`src/rtl/traffic_light_monitor.sv`:
```
// Passive checker for the intersection LED bus: rebuilds the 6-phase light
// sequence and flags illegal/unsafe lamp patterns and sequence or dwell faults.
// Build option: define TLM_AUTO_RELOCK_EN to resynchronise after an error
// instead of halting in ERROR until reset.
module traffic_light_monitor #(
  parameter int GREEN_CYC  = 15,
  parameter int YELLOW_CYC = 3,
  parameter int ALLRED_CYC = 3,
  parameter int CNT_W      = 4,
  parameter int CYC_W      = 8
) (
  input  logic             clk,
  input  logic             rst,
  input  logic [2:0]       LED_NS,
  input  logic [2:0]       LED_WE,
  output logic             locked,
  output logic [2:0]       phase,
  output logic             err,
  output logic [2:0]       err_code,
  output logic [CYC_W-1:0] cycle_cnt
);

  typedef enum logic [1:0] {SYNC, TRACK, ERROR} state_t;

  localparam logic [2:0] PAT_INV = 3'd0;
  localparam logic [2:0] PAT_GR  = 3'd1;
  localparam logic [2:0] PAT_YR  = 3'd2;
  localparam logic [2:0] PAT_RR  = 3'd3;
  localparam logic [2:0] PAT_RG  = 3'd4;
  localparam logic [2:0] PAT_RY  = 3'd5;

  localparam logic [2:0] E_NONE     = 3'd0;
  localparam logic [2:0] E_ILLEGAL  = 3'd1;
  localparam logic [2:0] E_CONFLICT = 3'd2;
  localparam logic [2:0] E_SEQ      = 3'd3;
  localparam logic [2:0] E_SHORT    = 3'd4;
  localparam logic [2:0] E_LONG     = 3'd5;

`ifdef TLM_AUTO_RELOCK_EN
  localparam state_t ERR_NEXT = SYNC;
`else
  localparam state_t ERR_NEXT = ERROR;
`endif

  state_t           r_state;
  logic [2:0]       r_prev_pat;
  logic [2:0]       r_phase;
  logic [CNT_W-1:0] r_dwell;
  logic             r_locked;
  logic             r_err;
  logic [2:0]       r_err_code;
  logic [CYC_W-1:0] r_cycle_cnt;

  logic             w_illegal;
  logic             w_conflict;
  logic [2:0]       w_pat;
  logic [2:0]       w_next_phase;
  logic [2:0]       w_cur_pat;
  logic [2:0]       w_next_pat;
  logic [CNT_W-1:0] w_exp_dwell;
  logic [2:0]       w_code;

  function automatic logic [2:0] phase_pat(input logic [2:0] p);
    case (p)
      3'd0:    phase_pat = PAT_GR;
      3'd1:    phase_pat = PAT_YR;
      3'd2:    phase_pat = PAT_RR;
      3'd3:    phase_pat = PAT_RG;
      3'd4:    phase_pat = PAT_RY;
      3'd5:    phase_pat = PAT_RR;
      default: phase_pat = PAT_INV;
    endcase
  endfunction

  function automatic logic [CNT_W-1:0] phase_dwell(input logic [2:0] p);
    case (p)
      3'd0, 3'd3: phase_dwell = CNT_W'(GREEN_CYC);
      3'd1, 3'd4: phase_dwell = CNT_W'(YELLOW_CYC);
      default:    phase_dwell = CNT_W'(ALLRED_CYC);
    endcase
  endfunction

  assign w_illegal    = !($onehot(LED_NS) && $onehot(LED_WE));
  assign w_conflict   = !w_illegal && (LED_NS != 3'b100) && (LED_WE != 3'b100);
  assign w_next_phase = (r_phase == 3'd5) ? 3'd0 : r_phase + 3'd1;
  assign w_cur_pat    = phase_pat(r_phase);
  assign w_next_pat   = phase_pat(w_next_phase);
  assign w_exp_dwell  = phase_dwell(r_phase);

  // Legal, non-conflicting samples always have at least one red lamp
  always_comb begin
    w_pat = PAT_INV;
    case ({LED_NS, LED_WE})
      6'b001_100: w_pat = PAT_GR;
      6'b010_100: w_pat = PAT_YR;
      6'b100_100: w_pat = PAT_RR;
      6'b100_001: w_pat = PAT_RG;
      6'b100_010: w_pat = PAT_RY;
      default:    w_pat = PAT_INV;
    endcase
  end

  // Error detection in priority order; ERROR ignores all further faults
  always_comb begin
    w_code = E_NONE;
    if (r_state != ERROR) begin
      if (w_illegal)
        w_code = E_ILLEGAL;
      else if (w_conflict)
        w_code = E_CONFLICT;
      else if (r_state == TRACK) begin
        if (w_pat == w_cur_pat) begin
          if (r_dwell == w_exp_dwell)
            w_code = E_LONG;
        end else if (w_pat != w_next_pat)
          w_code = E_SEQ;
        else if (r_dwell < w_exp_dwell)
          w_code = E_SHORT;
      end
    end
  end

  always_ff @(posedge clk) begin
    if (rst) begin
      r_state     <= SYNC;
      r_prev_pat  <= PAT_INV;
      r_phase     <= 3'd7;
      r_dwell     <= '0;
      r_locked    <= 1'b0;
      r_err       <= 1'b0;
      r_err_code  <= E_NONE;
      r_cycle_cnt <= '0;
    end else begin
      r_prev_pat <= w_pat;
      if (w_code != E_NONE) begin
        r_err <= 1'b1;
        if (r_err_code == E_NONE)
          r_err_code <= w_code;
        r_locked <= 1'b0;
        r_phase  <= 3'd7;
        r_dwell  <= '0;
        r_state  <= ERR_NEXT;
      end else begin
        case (r_state)
          SYNC: begin
            if (r_prev_pat == PAT_RR && (w_pat == PAT_GR || w_pat == PAT_RG)) begin
              r_phase  <= (w_pat == PAT_GR) ? 3'd0 : 3'd3;
              r_dwell  <= CNT_W'(1);
              r_locked <= 1'b1;
              r_state  <= TRACK;
            end
          end
          TRACK: begin
            if (w_pat == w_cur_pat) begin
              r_dwell <= r_dwell + CNT_W'(1);
            end else begin
              r_phase <= w_next_phase;
              r_dwell <= CNT_W'(1);
              if (r_phase == 3'd5 && r_cycle_cnt != '1)
                r_cycle_cnt <= r_cycle_cnt + CYC_W'(1);
            end
          end
          default: ;
        endcase
      end
    end
  end

  assign locked    = r_locked;
  assign phase     = r_phase;
  assign err       = r_err;
  assign err_code  = r_err_code;
  assign cycle_cnt = r_cycle_cnt;

endmodule

```
`config.mk`:
```
export PLATFORM = asap7
export DESIGN_NAME = traffic_light_monitor
export DESIGN_NICKNAME = d
export VERILOG_FILES = /design/src/rtl/traffic_light_monitor.sv
export SDC_FILE = /design/constraint.sdc
export NUM_CORES = 1
export LEC_CHECK = 0
export BUFFER_PORTS_ARGS = -buffer_cell BUFx2_ASAP7_75t_R
export CELL_PAD_IN_SITES_DETAIL_PLACEMENT = 1
export CELL_PAD_IN_SITES_GLOBAL_PLACEMENT = 2
export CORE_AREA = 1 1 9.8 10
export CORNER = WC
export CTS_CLUSTER_DIAMETER = 8
export DETAILED_ROUTE_END_ITERATION = 16
export DIE_AREA = 0 0 10.8 11
export GPL_ROUTABILITY_DRIVEN = 0
export MAX_ROUTING_LAYER = M5
export PLACE_DENSITY_LB_ADDON = 0.1
export SETUP_SLACK_MARGIN = 40.0
export SLEW_MARGIN = 20
export SYNTH_ARGS = -nofsm -noshare
export SYNTH_HDL_FRONTEND = slang
export SYNTH_SLANG_ARGS = --single-unit
```
`constraint.sdc`:
```
# times in ps, capacitances in fF
create_clock -name clk -period 820 [get_ports clk]
set_input_delay 82 -clock clk [delete_from_list [all_inputs] [get_ports clk]]
set_output_delay 82 -clock clk [all_outputs]
set_load 5 [all_outputs]
```
==> results.toml, run 1 <==
[status]
status = "completed"

[cts]
clock_path_buffers = 2
ctsResizeCount = 0
postCtsHoldBufs = 0
cts_buffers = 3
clkTransAtPathRegs_ps = 71
cts_tree = "done"
cts_setup_buffers = 0
clock_latency_ps = 76
htreeDepth = 1
cts_root_buf = "BUFx2"
clkSinkCount = 24

[placed_design]
numPortBuffers = 23
dp_hpwl_um = 477

[critical_path]
crit_type = "flip-flop to flip-flop"
rrSetupSlack_ps = 184
timing.rr.end = "r_dwell[2]"
crit_path_end_kind = "flip-flop"
worstPathRequired_ps = 877
worst-r2r-cell-count = 8
reg2reg_from = "phase[2]"
crit_arrival_ps = 692
crit_start = "phase[2]"
start_kind = "flip-flop"
crit_path_end = "r_dwell[2]"
crit_fanout = 11

[finish]
area_growth_pct = 6.70
fill_cells = 513
final_util = 0.387
layout-drive-gt1-share = 0.317
n_antenna_cell = 0
nNetsFinal = 258

[route]
drt-m2-wl_um = 265
dr_wl_m3_um = 300
first_pass_iters = 3
wl_per_cell_um = 1.90
vias = 2077
drc = 0
drt_iter0_drc = 59
antenna_left = 0
wl_m4_um = 23
wl_um = 600
vias_per_cell = 6.59

[global_routing]
grt_pass1_vias = 2073
grt_pass1_wl_um = 983
grt_max_degree = 15
grt.total_usage = 0.0830
grt-ovfl-total = 0

[sta]
rsz0062_at_grt = "no"
maxSlewViolCount = 0
fmax_mhz = 1570
fin_crit_ps = 636
post-route-period-util = 0.775
slew_headroom = 0.511
finalClockSkew_ps = 7.89
worst_pin_slew_ps = 157
finalHoldViolations = 0
finalSetupViolations = 0
tns_ps = 0

[floorplanning]
io_pins = 24
die_area_um2 = 119
initial_utilization = 0.363
coreArea_um2 = 77.9
row_count = 33
die_height_um = 11
die_x_um = 10.8

[synth]
ys_seq_area_frac = 0.248
synth_commonest_cells = "INVx1 (27), DFFHQNx1 (24), OR3x1 (22)"
yosys.area.top_type = "DFFHQNx1"
syn_avg_cell_area_um2 = 0.119
synthCells = 237
synth_area_leaders = "DFFHQNx1 (25%), OR3x1 (6.8%), AO21x1 (5.9%), NOR2x1 (5.0%), BUFx6f (4.6%)"
ys_types = 42
synth_nets = 245
async_flop_share = 0
syn_area_um2 = 28.3
yosysTopAreaCellShare = 0.248
yosys_warnings = 1
ys_seq_elements = 24
synth-main-ff-cell = "DFFHQNx1"
synth_most_common_cell = "INVx1"

[min_path]
hold_class = "input pin to flip-flop"
hold_path.startpoint = "rst"

[power]
p_per_area_nw_per_um2 = 1680
irDropWorstVdd_uv = 468
p_leak_nw = 371

[flow_run]
drv_cap = 0
## critical path, stage by stage (launching register included)
cell and delay [ps]:
DFFHQNx1 114, INVx1 86, XNOR2x2 81, OA31x2 41, AOI22x1 40, OA31x2 64
AND3x2 74, AND3x2 66, AND4x1 47
## cells in the final DEF (no fill, tap or decap), drive strengths merged
cell	instances
INV	32
BUF	26
DFFHQN	24
OR3	22
AO21	20
NOR2	16
NAND2	13
AND3	10
OR4	9
OR2	9
OA21	8
AOI21	7
AND2	7
AND5	6
AND4	6
XNOR2	6
OA211	5
AOI22	4
OA31	3
NAND3	3
OR5	3
XOR2	2
AO32	2
AO31	2
AOI211	1
AO22	1
OA22	1
OAI21	1
## how the worst min path moves through the flow
stage | endpoint | slack, ps | depth (start not counted)
3_3_place_gp | err | 78 | 1
2_1_floorplan | err | 76 | 1
4_1_cts | err | 49 | 2
3_5_place_dp | err | 79 | 1
6_report | err | 49 | 2
5_1_grt | r_state[1] | 49 | 2
## layout make-up
| class | count | area, um^2 | area share |
|---|---|---|---|
| Clock inverter | 1 | 0.0729 | 0.00242 |
| Inverter | 31 | 1.41 | 0.0469 |
| Sequential cell | 24 | 7.00 | 0.232 |
| Timing Repair Buffer | 23 | 1.68 | 0.0556 |
| Tap cell | 66 | 1.92 | 0.0638 |
| Clock buffer | 3 | 0.219 | 0.00725 |
| Multi-Input combinational cell | 167 | 17.9 | 0.592 |
## report_power, final
group / internal (W) / switching (W) / total [W]
Combinational: 0.00000416 / 0.00000581 / 0.0000103
Clock: 0.00000343 / 0.00000892 / 0.0000124
Sequential: 0.0000277 / 0.000000440 / 0.0000282
## per-stage QoR
step           area (um^2)  total power, W  cells  hold WS, ps  setup WS, ps
3_3_place_gp          29.9       0.0000397    311         78.3           139
5_1_grt               30.2       0.0000525    315         49.2           161
6_report              30.2       0.0000508    315         48.8           184
3_5_place_dp          29.9       0.0000396    311         79.2           130
4_1_cts               30.2       0.0000512    315         49.0           184
2_1_floorplan         28.3       0.0000390    237         76.2           182
## cells by family after synthesis
group / share of synthesized area
compound gates: 0.230
xor+xnor: 0.0464
buf+inv: 0.121
flops: 0.248
simple gates: 0.355
## routing by layer
metal  GRT usage  share of wire
M2         0.148           0.44
M3         0.135           0.50
M4        0.0123          0.038
M5        0.0119          0.018
M6             -              0
M7             -              0
## registers in the layout, indices dropped and copies added, names as in the netlist
signal,count
r_prev_pat,3
phase,3
cycle_cnt,8
err_code,3
err,1
r_dwell,4
locked,1
r_state,1
Power figures use the tool's default switching activity.
==> inputs of run 2 (changes only) <==
Settings changed: CORE_AREA 1 1 9.8 10 to 1 1 10.3 10.5, DIE_AREA 0 0 10.8 11 to 0 0 11.3 11.5.
Clock period 820 ps to 550 ps, I/O delays scaled along.
==> run 2 against run 1 <==
Effect of this change: wire length up 8.8%; via count is 9.1% higher; non-clock buffer count increased by 56; power up 61%; clock power increased by 61%; count of clock-buffer cells in the layout grew 1; sequential share of layout area down 3.5 points; combinational power rose by 95%; die area grew 9.4%; hold slack worse by 26 ps; clock skew decreased by 0.097 ps; setup slack got worse by 170 ps; largest cell class unchanged.
==> results.toml, run 2 (synthesis gave the netlist of run 1 again) <==
[critical_path]
crit_path_cell_trace = "INVx2, OA211x2, OR3x1, AO32x1, OR3x1, AND3x4, BUFx6f, AO21x1, OA211x2"
rrSetupSlack_ps = 18
crit_path_end_kind = "flip-flop"
crit_type = "flip-flop to flip-flop"
cp_num_buf_inv = 2
crit_start = "phase[0]"
slowest_delay_ps = 119
worstPathRequired_ps = 635
reg2reg_from = "phase[0]"
start_kind = "flip-flop"
crit_fanout = 6
timing.rr.end = "cycle_cnt[3]"
crit_path_end = "cycle_cnt[3]"
worst-r2r-cell-count = 9
crit_family = "compound AO/OA/AOI/OAI gates"
cp.depth = 9
critPathSlowestCell = "DFFHQNx1"
crit_arrival_ps = 617

[global_routing]
grt-ovfl-total = 0
grt_max_degree = 14
grt.total_usage = 0.0834
grt_pass1_wl_um = 1070
grt_pass1_vias = 2294

[power]
p_leak_nw = 483
pwr-share-clk = 0.244
combPwrFrac = 0.245
power_switching_w = 0.0000235
p_seq_frac = 0.511
p_int_w = 0.0000580
p_per_area_nw_per_um2 = 2310
irDropWorstVdd_uv = 634
swShare = 0.287

[sta]
finalSetupViolations = 0
fin_ws_ps = 18.1
fin_crit_ps = 532
finalClockSkew_ps = 7.80
rsz0062_at_grt = "yes"
post-route-period-util = 0.967
tns_ps = 0
maxSlewViolCount = 0
worst_pin_slew_ps = 115
finalHoldViolations = 0
fmax_mhz = 1880
slew_headroom = 0.639

[route]
vias = 2267
wl_per_cell_um = 1.75
antenna_left = 0
first_pass_iters = 3
wl_um = 653
vias_per_cell = 6.08
drc = 0
drt_iter0_drc = 42

[finish]
layout-drive-gt1-share = 0.459
final_common_cell = "BUFx2"
n_antenna_cell = 0
nNetsFinal = 314
largest_reg_flops = 8
fill_cells = 572
multi_input_area_um2 = 18.5
most-common-layout-cells = "BUFx2 (67), INVx1 (26), DFFHQNx1 (24), OR3x1 (22), AO21x1 (19)"
area_growth_pct = 25.5
regArea_um2 = 7.00

[cts]
clkTransAtPathRegs_ps = 69
clock_latency_ps = 76
htreeDepth = 1
cts_tree = "done"
clock_path_buffers = 2
clkSinkCount = 24
postCtsHoldBufs = 0
cts_buffers = 3
cts_root_buf = "BUFx2"

[min_path]
holdPathStages = 2
hold_path.startpoint = "rst"
hold_class = "input pin to flip-flop"

[floorplanning]
io_pins = 24
die_height_um = 11.5
coreArea_um2 = 84.8
initial_utilization = 0.334
die_area_um2 = 130
die_x_um = 11.3
row_count = 34

[placed_design]
pre_cts_ws_ps = -56.4
numPortBuffers = 23
dp_hpwl_um = 537

[status]
status = "completed"

[flow_run]
drv_cap = 0
[run 2: cell types whose count changed in the layout (fill, tap and decap cells not counted), sizes merged]
cell  change
INV       -1
BUF      +57
[run 2: what timing repair did]
action | in CTS | in global routing
pin swaps | 11 | 6
gates cloned | 0 | 0
setup endpoints to repair | 20 | 21
resized for setup | 11 | 1
setup buffers | 6 | 1
[run 2: final cells by class]
type,count,share of cell area
Clock buffer,4,0.00945
Inverter,31,0.0403
Sequential cell,24,0.197
Tap cell,68,0.0559
Timing Repair Buffer,79,0.177
Multi-Input combinational cell,167,0.520
[run 2: worst register-to-register path, delay by kind of cell, from the launching register on]
family | cells | stage delay, ps
DFF | 1 | 119
and+or+nand+nor | 3 | 154
buffers and inverters | 2 | 67
AOI/OAI and AO/OA | 4 | 202
[run 2: how the worst min path moves through the flow]
stage	endpoint
floorplan	err
global placement	err
detailed placement	err
CTS	err
global route	err
finish	err
[run 2: layer usage]
| layer | vias to the layer above | wire, um | track usage |
|---|---|---|---|
| M4 | 13 | 21 | 0.00821 |
| M1 | 964 | - | - |
| M3 | 59 | 324 | 0.133 |
| M6 | 0 | 0 | - |
| M5 | 0 | 13 | 0.0158 |
| M2 | 1231 | 293 | 0.152 |
| M7 | - | 0 | - |
[run 2: per-stage QoR]
step	power (W)	util	hold slack, ps	instances	area, um^2
final	0.0000819	0.418	22.9	373	35.5
after global routing	0.0000844	0.418	20.8	373	35.5
after CTS	0.0000821	0.417	23.6	372	35.3
after detailed placement	0.0000626	0.399	79.7	362	33.9
after global placement	0.0000626	0.399	79.3	362	33.9
after floorplan	0.0000584	-	76.2	237	28.6
[run 2: power groups by stage]
stage / registers (W) / clock network (W) / logic, W
after global routing: 0.0000419 / 0.0000214 / 0.0000210
after global placement: 0.0000436 / 0 / 0.0000191
after CTS: 0.0000419 / 0.0000202 / 0.0000200
after detailed placement: 0.0000436 / 0 / 0.0000190
final: 0.0000418 / 0.0000200 / 0.0000201
after floorplan: 0.0000436 / 0 / 0.0000149
==> inputs of run 3 (changes only) <==
Settings changed: ABC_AREA from default to 1, CORE_AREA 1 1 10.3 10.5 to 1 1 10.6 10.8, DIE_AREA 0 0 11.3 11.5 to 0 0 11.6 11.8.
==> run 3 against run 2 <==
Effect of this change: critical path depth is 4 higher; global-route usage is 0.50 points lower; power is 3.5% higher; cell area is 12% higher; combinational power is 22% higher; synthesized cell count is 8.9% higher; hold slack better by 4.6 ps; utilization is 0.87 points higher; sequential cell count stayed put; maximum frequency is 1.9% lower.
==> results.toml, run 3 <==
[floorplanning]
io_pins = 24
row_count = 36
initial_utilization = 0.326
coreArea_um2 = 92.9
die_area_um2 = 137
die_x_um = 11.6
die_height_um = 11.8

[route]
antenna_left = 0
first_pass_iters = 2
drt_iter0_drc = 45
wl_um = 642
vias_per_cell = 5.58
wl_per_cell_um = 1.56
drc = 0
vias = 2295

[critical_path]
crit_type = "flip-flop to flip-flop"
slowest_delay_ps = 122
start_kind = "flip-flop"
worstPathRequired_ps = 605
timing.rr.end = "cycle_cnt[0]"
crit_arrival_ps = 598
crit_fanout = 7
crit_path_end = "cycle_cnt[0]"
worst-r2r-cell-count = 13
rrSetupSlack_ps = 8
reg2reg_from = "phase[0]"
crit_path_cell_trace = "BUFx3, XOR2x2, NOR2x2, AO21x1, OAI21x1, NOR3x1, NAND2x1, AOI21x1, BUFx3, NOR3x2, BUFx6f, NAND3x1, AOI21x1"
critPathSlowestCell = "DFFHQNx1"
crit_path_end_kind = "flip-flop"
crit_start = "phase[0]"

[synth]
yosys_warnings = 1
async_flop_share = 0
syn_avg_cell_area_um2 = 0.117
synth_commonest_cells = "INVx1 (39), NAND2x1 (28), AOI21x1 (24), DFFHQNx1 (24), NOR2x1 (24)"
synth_area_leaders = "DFFHQNx1 (23%), AOI21x1 (9.2%), NAND2x1 (8.1%), OAI21x1 (7.3%), NOR2x1 (6.9%)"
ys_seq_area_frac = 0.231
ys_types = 30
synth_most_common_cell = "INVx1"
synth_nets = 266
ys_seq_elements = 24
yosys.area.top_type = "DFFHQNx1"
yosysTopAreaCellShare = 0.231
syn_area_um2 = 30.3
synthCells = 258
synth-main-ff-cell = "DFFHQNx1"

[sta]
fin_ws_ps = 7.73
finalHoldViolations = 0
worst_pin_slew_ps = 130
fmax_mhz = 1840
finalSetupViolations = 0
slew_headroom = 0.593
post-route-period-util = 0.986
maxSlewViolCount = 0
fin_crit_ps = 542
rsz0062_at_grt = "yes"
finalClockSkew_ps = 9.31
hold-worst-slack_ps = 27.5

[finish]
largest_reg_flops = 8
final_area_um2 = 39.7
regArea_um2 = 7.00
multi_input_area_um2 = 21.3
area_growth_pct = 31.0
final_common_cell = "BUFx2"
n_antenna_cell = 0
fill_cells = 648
most-common-layout-cells = "BUFx2 (62), INVx1 (36), AOI21x1 (24), DFFHQNx1 (24), NOR2x1 (23)"
layout-drive-gt1-share = 0.431
nNetsFinal = 348

[cts]
clkTransAtPathRegs_ps = 71
clock_path_buffers = 2
cts_tree = "done"
cts_buffers = 3
clock_latency_ps = 77
cts_root_buf = "BUFx2"
htreeDepth = 1
clkSinkCount = 24

[global_routing]
grt_pass1_wl_um = 1070
grt_pass1_vias = 2348
grt-ovfl-total = 0
grt.total_usage = 0.0784
grt_max_degree = 16

[placed_design]
pre_cts_ws_ps = -17.6
dp_hpwl_um = 535
placedInstanceArea_um2 = 37.5
numPortBuffers = 23

[min_path]
hold_class = "input pin to flip-flop"

[flow_run]
drv_cap = 0

[status]
status = "completed"

[power]
irDropWorstVdd_uv = 793
p_per_area_nw_per_um2 = 2140
p_total_w = 0.0000848
p_leak_nw = 559
## run 3: cell count changes after synthesis, sizes merged, moves of 12 or more
cell   before  now
OAI21       1   19
OR3        22    5
NAND3       3   15
AOI21       7   24
NAND2      13   34
INV        31   46
## run 3: worst min-delay path by stage
stage | startpoint | slack (ps) | cells after the start | to
after global placement | cycle_cnt[7] | 89 | 1 | cycle_cnt[7]
after floorplan | rst | 64 | 2 | phase[2]
after CTS | rst | 29 | 2 | cycle_cnt[1]
final | rst | 28 | 2 | cycle_cnt[1]
after detailed placement | cycle_cnt[7] | 91 | 1 | cycle_cnt[7]
after global routing | rst | 27 | 2 | cycle_cnt[2]
## run 3: worst max-delay path: cells and delay by family (launching register included)
family	cells	cell delay, ps
flops	1	122
buf+inv	3	121
simple gates	5	117
compound gates	4	103
xor+xnor	1	56
## run 3: cells by family after synthesis
family	synth area share
DFF	0.231
and+or+nand+nor	0.381
buffers and inverters	0.0837
xor gates and xnor gates	0.0698
AOI/OAI and AO/OA	0.235
## run 3: what timing repair did
| item | CTS | global route |
|---|---|---|
| hold endpoints to repair | 0 | 0 |
| hold buffers | 0 | 0 |
| setup buffers | 12 | 1 |
| gates resized for setup | 17 | 8 |
| pin swaps | 16 | 15 |
| endpoints found under the setup margin | 21 | 21 |
## run 3: layer usage
| layer | GRT usage | routed length [um] |
|---|---|---|
| M2 | 0.139 | 280 |
| M3 | 0.130 | 332 |
| M4 | 0.00698 | 15 |
| M5 | 0.0138 | 14 |
| M6 | - | 0 |
| M7 | - | 0 |
## run 3: cell type report
| class | instances | share of cell area |
|---|---|---|
| clock inverter | 1 | 0.00184 |
| multi-input combinational | 184 | 0.538 |
| tap | 72 | 0.0529 |
| timing repair buffer | 81 | 0.169 |
| inverter | 46 | 0.0569 |
| clock buffer | 3 | 0.00551 |
| sequential | 24 | 0.176 |
## run 3: per-stage QoR
step,TNS [ps],util,std cells
2_1_floorplan,0,-,258
3_3_place_gp,-98.0,0.404,394
3_5_place_dp,-114,0.404,394
4_1_cts,0,0.423,410
5_1_grt,-147,0.427,411
6_report,0,0.427,411
## run 3: power by group
group	switching (W)	internal, W
combinational	0.0000140	0.0000100
clock	0.0000132	0.00000511
sequential	0.000000622	0.0000414
total	0.0000278	0.0000565
